**src/rtl/fir_xifu_lsu_ctrl.sv**
```systemverilog
// Load/store scheduler for the FIR XIFU: holds EX requests until commit/kill, issues committed
// ones to the X-interface memory channel in order, and turns in-order results into WB records.
module fir_xifu_lsu_ctrl #(
    parameter int DEPTH    = 4,
    parameter int ID_WIDTH = 4
) (
    input  logic                       clk_i,
    input  logic                       rst_i,
    input  logic                       req_valid_i,
    output logic                       req_ready_o,
    input  logic [ID_WIDTH-1:0]        req_id_i,
    input  logic [31:0]                req_addr_i,
    input  logic                       req_we_i,
    input  logic [31:0]                req_wdata_i,
    input  logic [4:0]                 req_rd_i,
    input  logic                       commit_valid_i,
    input  logic [ID_WIDTH-1:0]        commit_id_i,
    input  logic                       commit_kill_i,
    output logic                       mem_valid_o,
    input  logic                       mem_ready_i,
    output logic [ID_WIDTH-1:0]        mem_id_o,
    output logic [31:0]                mem_addr_o,
    output logic                       mem_we_o,
    output logic [31:0]                mem_wdata_o,
    output logic [3:0]                 mem_be_o,
    input  logic                       memres_valid_i,
    input  logic [31:0]                memres_rdata_i,
    input  logic                       memres_err_i,
    output logic                       wb_valid_o,
    output logic [ID_WIDTH-1:0]        wb_id_o,
    output logic [4:0]                 wb_rd_o,
    output logic                       wb_rd_we_o,
    output logic [31:0]                wb_data_o,
    output logic                       wb_err_o,
    output logic [$clog2(DEPTH):0]     count_o,
    output logic                       proto_err_o,
    output logic [3*DEPTH-1:0]         dbg_slot_state_o
);
    localparam int AW = $clog2(DEPTH);
    localparam int CW = AW + 1;

    typedef enum logic [2:0] {S_FREE, S_PEND, S_CMT, S_KILL, S_ISSUED} slot_state_e;

    slot_state_e         st_q [DEPTH];
    slot_state_e         st_d [DEPTH];
    logic [ID_WIDTH-1:0] id_q    [DEPTH];
    logic [31:0]         addr_q  [DEPTH];
    logic                we_q    [DEPTH];
    logic [31:0]         wdata_q [DEPTH];
    logic [4:0]          rd_q    [DEPTH];

    logic [AW-1:0]    alloc_ptr_q, issue_ptr_q, retire_ptr;
    logic             retire_found, retire_fire;
    logic             req_fire, mem_fire, kill_skip, req_hit, commit_hit;
    logic [DEPTH-1:0] pend_hit;
    logic [CW-1:0]    count;

    // Handshakes: a transfer happens on a rising edge where valid and ready are both high;
    // valid never waits on ready, and a raised mem_valid_o holds its fields until accepted.
    always_comb begin
        count = '0;
        for (int i = 0; i < DEPTH; i++) begin
            if (st_q[i] != S_FREE) count = count + CW'(1);
        end
    end

    // A skipped kill can leave a freed hole behind an issued slot, so the tail slot itself
    // must also be free before a new request is taken.
    assign count_o     = count;
    assign req_ready_o = (count < CW'(DEPTH)) && (st_q[alloc_ptr_q] == S_FREE);
    assign req_fire    = req_valid_i && req_ready_o;

    assign mem_valid_o = (st_q[issue_ptr_q] == S_CMT);
    assign mem_id_o    = id_q[issue_ptr_q];
    assign mem_addr_o  = addr_q[issue_ptr_q];
    assign mem_we_o    = we_q[issue_ptr_q];
    assign mem_wdata_o = wdata_q[issue_ptr_q];
    assign mem_be_o    = 4'b1111;
    assign mem_fire    = mem_valid_o && mem_ready_i;
    assign kill_skip   = (st_q[issue_ptr_q] == S_KILL);

    // Scanning forward from the tail visits slots oldest first, so the first ISSUED hit is
    // the one the next result belongs to.
    always_comb begin
        logic [AW-1:0] idx;
        retire_found = 1'b0;
        retire_ptr   = '0;
        for (int k = 0; k < DEPTH; k++) begin
            idx = alloc_ptr_q + AW'(k);
            if (!retire_found && st_q[idx] == S_ISSUED) begin
                retire_found = 1'b1;
                retire_ptr   = idx;
            end
        end
    end
    assign retire_fire = memres_valid_i && retire_found;

    always_comb begin
        for (int i = 0; i < DEPTH; i++) begin
            st_d[i]     = st_q[i];
            pend_hit[i] = commit_valid_i && (st_q[i] == S_PEND) && (id_q[i] == commit_id_i);
        end
        req_hit    = req_fire && commit_valid_i && (req_id_i == commit_id_i);
        commit_hit = commit_valid_i && ((|pend_hit) || req_hit);

        if (req_fire) st_d[alloc_ptr_q] = req_hit ? (commit_kill_i ? S_KILL : S_CMT) : S_PEND;
        for (int i = 0; i < DEPTH; i++) begin
            if (pend_hit[i]) st_d[i] = commit_kill_i ? S_KILL : S_CMT;
        end
        if (mem_fire)    st_d[issue_ptr_q] = S_ISSUED;
        if (kill_skip)   st_d[issue_ptr_q] = S_FREE;
        if (retire_fire) st_d[retire_ptr]  = S_FREE;
    end

    always_comb begin
        dbg_slot_state_o = '0;
        for (int i = 0; i < DEPTH; i++) dbg_slot_state_o[3*i +: 3] = st_q[i];
    end

    always_ff @(posedge clk_i or posedge rst_i) begin
        if (rst_i) begin
            for (int i = 0; i < DEPTH; i++) begin
                st_q[i]    <= S_FREE;
                id_q[i]    <= '0;
                addr_q[i]  <= '0;
                we_q[i]    <= 1'b0;
                wdata_q[i] <= '0;
                rd_q[i]    <= '0;
            end
            alloc_ptr_q <= '0;
            issue_ptr_q <= '0;
            wb_valid_o  <= 1'b0;
            wb_id_o     <= '0;
            wb_rd_o     <= '0;
            wb_rd_we_o  <= 1'b0;
            wb_data_o   <= '0;
            wb_err_o    <= 1'b0;
            proto_err_o <= 1'b0;
        end else begin
            for (int i = 0; i < DEPTH; i++) st_q[i] <= st_d[i];
            if (req_fire) begin
                id_q[alloc_ptr_q]    <= req_id_i;
                addr_q[alloc_ptr_q]  <= req_addr_i;
                we_q[alloc_ptr_q]    <= req_we_i;
                wdata_q[alloc_ptr_q] <= req_wdata_i;
                rd_q[alloc_ptr_q]    <= req_rd_i;
                alloc_ptr_q          <= alloc_ptr_q + AW'(1);
            end
            if (mem_fire || kill_skip) issue_ptr_q <= issue_ptr_q + AW'(1);
            wb_valid_o <= retire_fire;
            if (retire_fire) begin
                wb_id_o    <= id_q[retire_ptr];
                wb_rd_o    <= rd_q[retire_ptr];
                wb_rd_we_o <= !we_q[retire_ptr];
                wb_data_o  <= we_q[retire_ptr] ? 32'h0 : memres_rdata_i;
                wb_err_o   <= memres_err_i;
            end
            if ((commit_valid_i && !commit_hit) || (memres_valid_i && !retire_found))
                proto_err_o <= 1'b1;
        end
    end
endmodule

```
**config.mk**
```make
export PLATFORM = asap7
export DESIGN_NAME = fir_xifu_lsu_ctrl
export DESIGN_NICKNAME = d
export VERILOG_FILES = /design/src/rtl/fir_xifu_lsu_ctrl.sv
export SDC_FILE = /design/constraint.sdc
export NUM_CORES = 1
export LEC_CHECK = 0
export BUFFER_PORTS_ARGS = -buffer_cell BUFx2_ASAP7_75t_R
export CELL_PAD_IN_SITES_DETAIL_PLACEMENT = 0
export CELL_PAD_IN_SITES_GLOBAL_PLACEMENT = 2
export CORE_MARGIN = 1.5
export CORE_UTILIZATION = 41
export CORNER = TC
export DETAILED_ROUTE_END_ITERATION = 10
export PLACE_DENSITY = 0.89
export SLEW_MARGIN = 25
export SYNTH_ARGS = -nofsm -noshare
export SYNTH_HDL_FRONTEND = slang
export SYNTH_SLANG_ARGS = --single-unit
```
**constraint.sdc**
```tcl
# times in ps, capacitances in fF
create_clock -name clk_i -period 1310 [get_ports clk_i]
set_input_delay 65.5 -clock clk_i [delete_from_list [all_inputs] [get_ports clk_i]]
set_output_delay 65.5 -clock clk_i [all_outputs]
set_load 2 [all_outputs]
```
==> results.txt, run 1 <==
Status - complete, no violations
Hpwl dp - 3960 um
Worst R2R End - addr_q[124]$_DFFE_PP0P_
Core Area - 665 um2
Hold Path Origin - memres_valid_i
Reg-to-reg slack, setup - 634 ps
Slew @ Worst Pin - 310 ps
Critical Path RT - 1245 ps
CTS tree - built
Initial Utilization - 41.6%
Worst setup EP type - primary output
Largest net degree at the start of global routing - 145
Total gr overflow - 0
Layout Skew - 9.75 ps
#FFs+latches synth - 357
WL M3 - 2980 um
Final WS setup - 626 ps
Worst EP arrival - 619 ps
Reg2Reg Launch Point - alloc_ptr_q[0]$_DFFE_PP0P_
Port Buffers - 248
Row count - 95
CTS max path bufs - 3
Most common cell in the netlist - NAND2x1
Worst-Skew Late Latency - 94 ps
DRT iter0 DRCs - 403
Slowest CP cell - DFFASRHQNx1
Mapped Area - 277 um2
GRT Util Overall - 8.79%
DRC Markers - 0
Crit path top cell by count - BUFx3
Final wirelength - 6320 um
Max_cap viols - 0
First-pass GRT wire length - 9720 um
Die Ht - 29.0 um
Nets - 2,572
Final hold violations - 0
Clock net sink count - 357
CP bufs+invs - 3
Die Wd - 29.0 um
Top post-synthesis cells by count - NAND2x1, DFFASRHQNx1, OA21x2
Detailed-routed wire length on M4 - 606 um
Min-Delay Path Depth - 2
Post-synthesis cell type count - 43
Minimum clock period - 684 ps
Achievable Freq - 1460 MHz
WL M2 - 2530 um
Synth top area share - 48.9%
Max stage delay on crit path - 151 ps
Max-slew headroom - 3.22%
Final ANT Viol Nets - 0
Vias - 19,300
IO Pins - 253
Share of layout cells above drive strength 1 - 40.5%
Worst Path Class, Setup - reg -> out
Syn Area/Cell - 0.152 um2
Sequential-to-total area share from yosys stat - 48.9%
Pre-CTS setup slack - 690 ps
Max FO, Critical Path - 59
CP top delay family - buffers and inverters
Fin Setup TNS - 0 ps
Setup violations, final - 0
Hold Path Sink - proto_err_o$_DFFE_PP0P_
Slew Viols, Final - 0
CTS Root Cell - BUFx8
Reg2Reg Depth - 8
HP Class - in -> reg
Asr flop ratio synth - 100%
Total Die Area - 840 um2
Drt first pass iters - 4
CP Launch Type - flop
Area grow syn2layout - 17.4%
Maximum vdd drop - 2230 uV
Crit path cell chain - BUFx3, BUFx3, OR2x2, OAI21x1, AO21x1, BUFx2
Inserted Clock Buffers - 22
Routability-driven placement congestion ratio - 0.567
Leak - 0.221 uW
Cell taking the most area after synthesis - DFFASRHQNx1
Synth area leaders - DFFASRHQNx1, OA21x2, NAND2x1
Final period utilization - 52.2%
Wire length per cell - 2.34 um
DR vias/cell - 7.15
Yosys warnings - 1
PwrDens - 5900 nW/um2
Vias in the first global route - 17,500
H-tree depth - 1
RSZ-0062 raised after global routing - no
Synth Flop Type - DFFASRHQNx1
Clk pin slew, worst setup/hold paths - 15 ps
Post-cts sizing count - 0
Diode count - 0
Gate Count Post-Synth - 1,826
-- stage by stage --
step	power, uW	cells	instance area [um2]	hold slack [ps]	utilization (%)
final	1920	2705	325	5.99	48.9
after CTS	1920	2690	321	0.0466	48.3
after floorplan	1520	2186	293	66.7	-
after global placement	1660	2548	305	68.9	45.9
after global routing	1990	2705	325	0.620	48.9
after detailed placement	1670	2548	305	69.3	45.9
-- layout make-up --
cell class              count  area [um2]
fillers                  3304         340
well taps                 238        6.94
multi-input cells        1184         121
inverters                 144        6.44
clock inverters             6       0.525
clock buffers              31        7.96
repair buffers            384        31.3
tie cells                 361        15.8
flip-flops and latches    357         135
-- worst register-to-register path: cells and delay by family, from the launching register on --
family | cells | stage delay [ps]
flip-flops | 1 | 119
AND/OR/NAND/NOR | 3 | 266
buffers and inverters | 2 | 166
AO/OA/AOI/OAI | 3 | 104
-- worst max-delay path by stage --
stage,from,endpoint,slack [ps],cells after the start
after floorplan,rst_i,addr_q[0]$_DFFE_PP0P_,252,1
after global placement,alloc_ptr_q[0]$_DFFE_PP0P_,addr_q[85]$_DFFE_PP0P_,706,9
after detailed placement,alloc_ptr_q[0]$_DFFE_PP0P_,wdata_q[30]$_DFFE_PP0P_,690,9
after CTS,issue_ptr_q[0]$_DFFE_PP0P_,mem_addr_o[8],645,6
after global routing,issue_ptr_q[0]$_DFFE_PP0P_,mem_addr_o[5],611,6
final,issue_ptr_q[0]$_DFFE_PP0P_,mem_addr_o[8],626,6
-- flip-flops by register name (all words and copies together), names as in the netlist, 4 cells and up --
signal,flops
wb_data_o,32
dbg_slot_state_o,12
wb_rd_o,5
we_q,4
wb_id_o,4
wdata_q,128
rd_q,20
addr_q,128
id_q,16
-- where the power goes --
| part | total (uW) | internal [uW] | switching, uW | leakage, uW |
|---|---|---|---|---|
| Sequential | 654 | 530 | 124 | 0.0673 |
| Combinational | 1020 | 530 | 488 | 0.141 |
| Clock | 243 | 128 | 115 | 0.0129 |
-- cells by family after synthesis --
group / count (synthesis) / synth area share [%]
other: 1 / 0.0158
DFF: 357 / 48.9
xor gates and xnor gates: 27 / 1.56
AOI/OAI and AO/OA: 641 / 25.4
adders and majority gates: 1 / 0.0474
and+or+nand+nor: 515 / 16.5
buffers and inverters: 284 / 7.53
-- layer usage --
layer	part of all wire, %	global-route usage, %	up-vias
M7	0	0	-
M2	40	22.1	11100
M1	-	-	6980
M5	3.2	1.95	2
M6	0	0	0
M3	47	17.3	1118
M4	9.6	1.82	158
-- layout by cell type, fill, tap and decap left out, types with 3 or more instances in the layout --
master       count
AND2x2          15
AND3x1          18
AND4x1           4
AO211x2          3
AO21x1          76
AO221x1          3
AO222x2          9
AO22x2          30
AO32x1           4
AOI21x1         24
AOI22x1          8
BUFx10           4
BUFx16f         25
BUFx2          362
BUFx24           3
BUFx3            9
BUFx6f           6
BUFx8            6
DFFASRHQNx1    357
INVx1          137
INVx2            5
INVx3            5
NAND2x1        375
NOR2x1           4
OA211x2         73
OA21x2         331
OAI21x1         70
OR2x2           73
OR3x1            7
OR4x1            7
OR5x1            5
TIEHIx1        361
XNOR2x2         21
XOR2x2           6
-- what timing repair did --
item / in CTS / in global routing
setup buffers: 0 / 0
hold buffers: 105 / 5
endpoints found under the hold margin: 317 / 11
setup endpoints to repair: 0 / 0
No activity file was read; power rests on OpenSTA's default activity.
==> inputs of run 2 (changes only) <==
==> constraint.sdc (replaced) <==
# times in ps, capacitances in fF
create_clock -name clk_i -period 650 [get_ports clk_i]
set_input_delay 32.5 -clock clk_i [delete_from_list [all_inputs] [get_ports clk_i]]
set_output_delay 32.5 -clock clk_i [all_outputs]
set_load 2 [all_outputs]
==> run 2 against run 1 <==
Critical path depth rose by 1. Routed wire length rose by 5.2%. Non-clock buffer count rose by 322. Die area did not move. Clock-buffer cell count rose by 2.
==> results.txt, run 2 (synthesis results as in run 1) <==
Port Buffers - 248 (unchanged)
Pre-CTS setup slack - 148 ps (-542 ps)
Nets - 2,894 (+13%)
Row count - 95 (unchanged)
Max stage delay on crit path - 88 ps (-63 ps)
Diode count - 0 (unchanged)
Minimum clock period - 607 ps
Clk pin slew, worst setup/hold paths - 16 ps (about the same)
CP Launch Type - flop
Worst Path Class, Setup - reg -> out
Inserted Clock Buffers - 22 (unchanged)
IO Pins - 253 (unchanged)
Crit path top cell by count - BUFx24
Maximum vdd drop - 4490 uV (+100%)
WHS - 6.62 ps (+0.635 ps)
Critical Path RT - 618 ps (-627 ps)
# Post-CTS Setup Buffers - 0 (unchanged)
Total Die Area - 840 um2 (unchanged)
First-pass GRT wire length - 10,300 um (+6.4%)
DR vias/cell - 6.86 (-4.1%)
Hpwl dp - 4060 um (+2.5%)
Final WS setup - 42.6 ps (-583 ps)
Wire length per cell - 2.20 um (-6.0%)
Crit path cell chain - BUFx10, BUFx24, BUFx24, BUFx3, OA211x2, AO21x1, BUFx2
Sw Ratio - 37.5% (-0.47 points)
CTS max path bufs - 3 (unchanged)
DRC Markers - 0 (unchanged)
H-tree depth - 1 (unchanged)
Setup violations, final - 0 (unchanged)
Achievable Freq - 1650 MHz
Max_cap viols - 0 (unchanged)
Final ANT Viol Nets - 0 (unchanged)
Most common cell after layout, fill and taps aside - BUFx2
DRT iter0 DRCs - 347 (-14%)
Die Ht - 29.0 um (unchanged)
Worst setup EP type - primary output
Logic pwr share - 54.9% (+1.7 points)
Final period utilization - 93.4%
Commonest cells after routing, fill and taps aside - BUFx2, NAND2x1, TIEHIx1
Reg-to-reg slack, setup - 108 ps (-526 ps)
Drt first pass iters - 4 (unchanged)
Slowest CP cell - BUFx3
CTS tree - built
Total gr overflow - 0 (unchanged)
Final Core Density - 52.5% (+3.7 points)
Worst EP arrival - 575 ps (-44 ps)
Clock Power Share - 12.6% (about the same)
HP Class - in -> reg
Internal power - 2520 uW (+110%)
Max-slew headroom - 39.0% (+36 points)
Slew @ Worst Pin - 195 ps (-115 ps)
Routability-driven placement congestion ratio - 0.567 (about the same)
Largest net degree at the start of global routing - 176 (+21%)
Area grow syn2layout - 26.2%
GRT Util Overall - 9.30% (+0.51 points)
Initial Utilization - 41.6% (unchanged)
CTS Root Cell - BUFx8
Vias in the first global route - 19,200 (+9.7%)
Vias - 20,800 (+7.4%)
Share of layout cells above drive strength 1 - 47.3% (+6.9 points)
PwrDens - 11,500 nW/um2 (+96%)
Max FO, Critical Path - 87 (+47%)
Core Area - 665 um2 (unchanged)
DP Cell Count - 2,556 (+0.31%)
Die Wd - 29.0 um (unchanged)
Layout Skew - 12.0 ps (+2.27 ps)
RSZ-0062 raised after global routing - no
Finished Layout Cells - 3,028 (+12%)
P_sw - 1510 uW (+110%)
Slew Viols, Final - 0 (unchanged)
Clock net sink count - 357 (unchanged)
Flop pwr share - 32.5% (-1.7 points)
Final hold violations - 0 (unchanged)
Status - complete, no violations
Top Registers - addr_q (128), wdata_q (128), wb_data_o (32)
Leak - 0.248 uW (+12%)
Final wirelength - 6650 um (+5.2%)
Fin Setup TNS - 0 ps (unchanged)
Worst-Skew Late Latency - 98 ps (+4 ps)
run 2: cell types whose count changed in the layout (fill, tap and decap cells not counted), sizes merged:
cell / delta
BUF: +324
INV: -2
CKINVDC: +1
run 2: timing repair:
item                                   CTS  global route
hold buffers                           422             5
endpoints found under the hold margin  456            21
gates resized for setup                  0             0
run 2: power by group through the flow:
stage	sequential, uW	combinational [uW]	clock (uW)
after global routing	1330	2330	533
after floorplan	1290	1770	0
after CTS	1310	2190	515
after global placement	1320	2020	0
after detailed placement	1320	2040	0
final	1310	2210	507
run 2: cell type report:
type	count	area, um2
flip-flops and latches	357	135
inverters	144	6.50
well taps	238	6.94
fillers	3397	316
repair buffers	706	55.1
clock inverters	5	0.714
clock buffers	33	8.28
multi-input cells	1184	121
tie cells	361	15.8
run 2: worst paths after layout:
| path | cells past startpoint | startpoint | end |
|---|---|---|---|
| min in group asynchronous | 6 | rst_i | wdata_q[121]$_DFFE_PP0P_ |
| setup reg to reg | 9 | alloc_ptr_q[0]$_DFFE_PP0P_ | addr_q[112]$_DFFE_PP0P_ |
| hold reg to reg | 2 | wdata_q[72]$_DFFE_PP0P_ | wdata_q[72]$_DFFE_PP0P_ |
| hold / removal | 4 | req_id_i[0] | id_q[12]$_DFFE_PP0P_ |
| max in group asynchronous | 8 | rst_i | wdata_q[116]$_DFFE_PP0P_ |
| setup / recovery | 7 | issue_ptr_q[0]$_DFFE_PP0P_ | mem_addr_o[2] |
run 2: per-layer routing:
layer	wire (um)	vias up	share of wire, %	GRT usage, %
M6	0	2	0	0
M7	0	-	0	0
M3	3200	1172	48	19.0
M5	179	2	2.7	1.58
M2	2660	11800	40	23.2
M4	615	148	9.2	1.65
M1	-	7625	-	-
run 2: critical path: cells and delay by family, from the launching register on:
kind | cells | cell delay (ps)
DFF | 1 | 72
buffers and inverters | 5 | 232
AOI/OAI and AO/OA | 2 | 85
run 2: per-stage QoR:
step	power (uW)	instance area, um2
final	4030	349
after global routing	4190	349
after detailed placement	3360	306
after floorplan	3060	293
after CTS	4010	346
after global placement	3350	306
==> inputs of run 3 (changes only) <==
--- a/config.mk
+++ b/config.mk
@@ -13,6 +13,7 @@
 export CORNER = TC
 export DETAILED_ROUTE_END_ITERATION = 10
 export PLACE_DENSITY = 0.89
+export RECOVER_POWER = 100
 export SLEW_MARGIN = 25
 export SYNTH_ARGS = -nofsm -noshare
 export SYNTH_HDL_FRONTEND = slang
==> run 3 against run 2 <==
The run now ends with max-capacitance violations, max-slew violations unresolved. Utilization shrank 0.38 points. Clock-buffer cell count is the same. Clock power is essentially flat. Combinational power is essentially flat. First-iteration DRC count shrank 9.8%. Total power shrank 0.56%. Sequential cell count is the same. Worst setup slack lost 11 ps. Routed wire length grew 0.14%. Hold slack is essentially flat. Final cell count is the same. Critical path depth grew 2. Critical path type is now reg -> reg.
==> results.txt, run 3 (synthesis results as in run 1) <==
Slowest CP cell - BUFx2
Max FO, Critical Path - 42 (-52%)
Fin Setup TNS - 0 ps (unchanged)
IO Pins - 253 (unchanged)
Final hold violations - 0 (unchanged)
Internal power - 2500 uW (-0.66%)
CTS tree - built
Routability-driven placement congestion ratio - 0.567 (unchanged)
Worst-Skew Late Latency - 98 ps (about the same)
Maximum vdd drop - 4440 uV (-1.1%)
Max_cap viols - 1 (+1)
Port Buffers - 248 (unchanged)
Max stage delay on crit path - 102 ps (+14 ps)
RSZ-0062 raised after global routing - no
Total gr overflow - 0 (unchanged)
Crit path cell chain - INVx1, AOI211x1, AO21x1, OR4x1, OR2x2, BUFx2, NAND2x1, OA21x2, BUFx2
Slew Viols, Final - 112 (+112)
Drt first pass iters - 4 (unchanged)
Critical Path RT - 726 ps (+109 ps)
Setup violations, final - 0 (unchanged)
Logic pwr share - 54.7% (-0.2 points)
CP Launch Type - flop
Diode count - 0 (unchanged)
Final ANT Viol Nets - 0 (unchanged)
Nets - 2,894 (unchanged)
# Post-CTS Setup Buffers - 0 (unchanged)
Failing checks - max-capacitance violations, max-slew violations
Clock net sink count - 357 (unchanged)
Wire length per cell - 2.20 um (+0.14%)
DP Cell Count - 2,556 (unchanged)
GRT Util Overall - 9.30% (unchanged)
Vias - 20,800 (+0.067%)
Post-cts sizing count - 0 (unchanged)
Minimum clock period - 618 ps (+10.6 ps)
Crit path top cell by count - BUFx2
Hold-fix buffers, CTS - 422 (unchanged)
HP Class - in -> reg
Most common cell after layout, fill and taps aside - BUFx2
Die Ht - 29.0 um (unchanged)
Flop pwr share - 32.7% (+0.2 points)
DR vias/cell - 6.86 (about the same)
Row count - 95 (unchanged)
First-pass GRT wire length - 10,300 um (unchanged)
PwrDens - 11,600 nW/um2 (+0.17%)
Final period utilization - 95.1% (+1.6 points)
Worst EP arrival - 694 ps (+119 ps)
Share of layout cells above drive strength 1 - 46.7% (-0.65 points)
Largest net degree at the start of global routing - 176 (unchanged)
DRC Markers - 0 (unchanged)
Top Registers - addr_q (128), wdata_q (128), wb_data_o (32)
P_sw - 1500 uW (-0.40%)
CTS Root Cell - BUFx8
Max-slew headroom - -41.8% (-81 points)
DRT iter0 DRCs - 313 (-9.8%)
Initial Utilization - 41.6% (unchanged)
CTS max path bufs - 3 (unchanged)
Clock Power Share - 12.6% (about the same)
Area grow syn2layout - 25.2%
Clk pin slew, worst setup/hold paths - 17 ps (about the same)
Hpwl dp - 4060 um (unchanged)
Core Area - 665 um2 (unchanged)
Die Wd - 29.0 um (unchanged)
Inserted Clock Buffers - 22 (unchanged)
Commonest cells after routing, fill and taps aside - BUFx2, NAND2x1, TIEHIx1
Sw Ratio - 37.5% (+0.063 points)
CP bufs+invs - 3 (-2)
Slew @ Worst Pin - 454 ps (+259 ps)
CP top delay family - buffers and inverters
Worst setup EP type - flop
Worst Path Class, Setup - reg -> reg
Final wirelength - 6660 um (+0.14%)
Finished Layout Cells - 3,028 (unchanged)
WHS - 6.63 ps (+0.00768 ps)
Total Die Area - 840 um2 (unchanged)
Status - complete, but fails checks
Vias in the first global route - 19,200 (unchanged)
Layout Skew - 12.0 ps (-0.0642 ps)
Achievable Freq - 1620 MHz (-1.7%)
Leak - 0.242 uW (-2.5%)
H-tree depth - 1 (unchanged)
[run 3: worst paths after layout]
kind / start / endpoint / slack [ps] / cells past startpoint
worst min register to register: dbg_slot_state_o[10]$_DFF_PP0_ / dbg_slot_state_o[10]$_DFF_PP0_ / 69 / 1
worst max-delay path: alloc_ptr_q[0]$_DFFE_PP0P_ / wdata_q[105]$_DFFE_PP0P_ / 32 / 9
worst max register to register: alloc_ptr_q[0]$_DFFE_PP0P_ / wdata_q[105]$_DFFE_PP0P_ / 32 / 9
min in group asynchronous: rst_i / wdata_q[121]$_DFFE_PP0P_ / 67 / 6
worst min-delay path: req_id_i[0] / id_q[12]$_DFFE_PP0P_ / 7 / 4
max in group asynchronous: rst_i / wdata_q[21]$_DFFE_PP0P_ / 165 / 8
[run 3: per-layer routing]
metal	up-vias	GRT usage, %	wire [um]
M7	-	0	0
M6	0	0	0
M5	0	1.58	174
M4	141	1.65	608
M3	1164	19.0	3220
M2	11900	23.2	2660
M1	7625	-	-
[run 3: power by group through the flow]
stage	Clock [uW]	Combinational, uW	Sequential [uW]
detailed placement	0	2040	1320
finish	507	2190	1310
global route	533	2300	1330
CTS	515	2190	1310
floorplan	0	1770	1290
global placement	0	2020	1320
[run 3: per-stage QoR]
| stage | cell area [um2] | utilization, % | power, uW | worst slack [ps] |
|---|---|---|---|---|
| floorplan | 293 | - | 3060 | 129 |
| global placement | 306 | 46.1 | 3350 | 158 |
| detailed placement | 306 | 46.1 | 3360 | 148 |
| CTS | 346 | 52.0 | 4010 | 121 |
| global route | 347 | 52.1 | 4160 | 17.2 |
| finish | 347 | 52.1 | 4010 | 32.0 |
[run 3: cell type report]
class	count	area [um2]
Clock inverter	5	0.714
Inverter	144	6.31
Multi-Input combinational cell	1184	120
Fill cell	3427	318
Clock buffer	33	8.28
Tie cell	361	15.8
Sequential cell	357	135
Timing Repair Buffer	706	53.0
Tap cell	238	6.94
[run 3: worst reg2reg max path, delay by kind of cell (launching register included)]
family,cells,stage delay (ps)
buffers and inverters,3,204
AO/OA/AOI/OAI,3,109
flip-flops,1,91
AND/OR/NAND/NOR,3,196
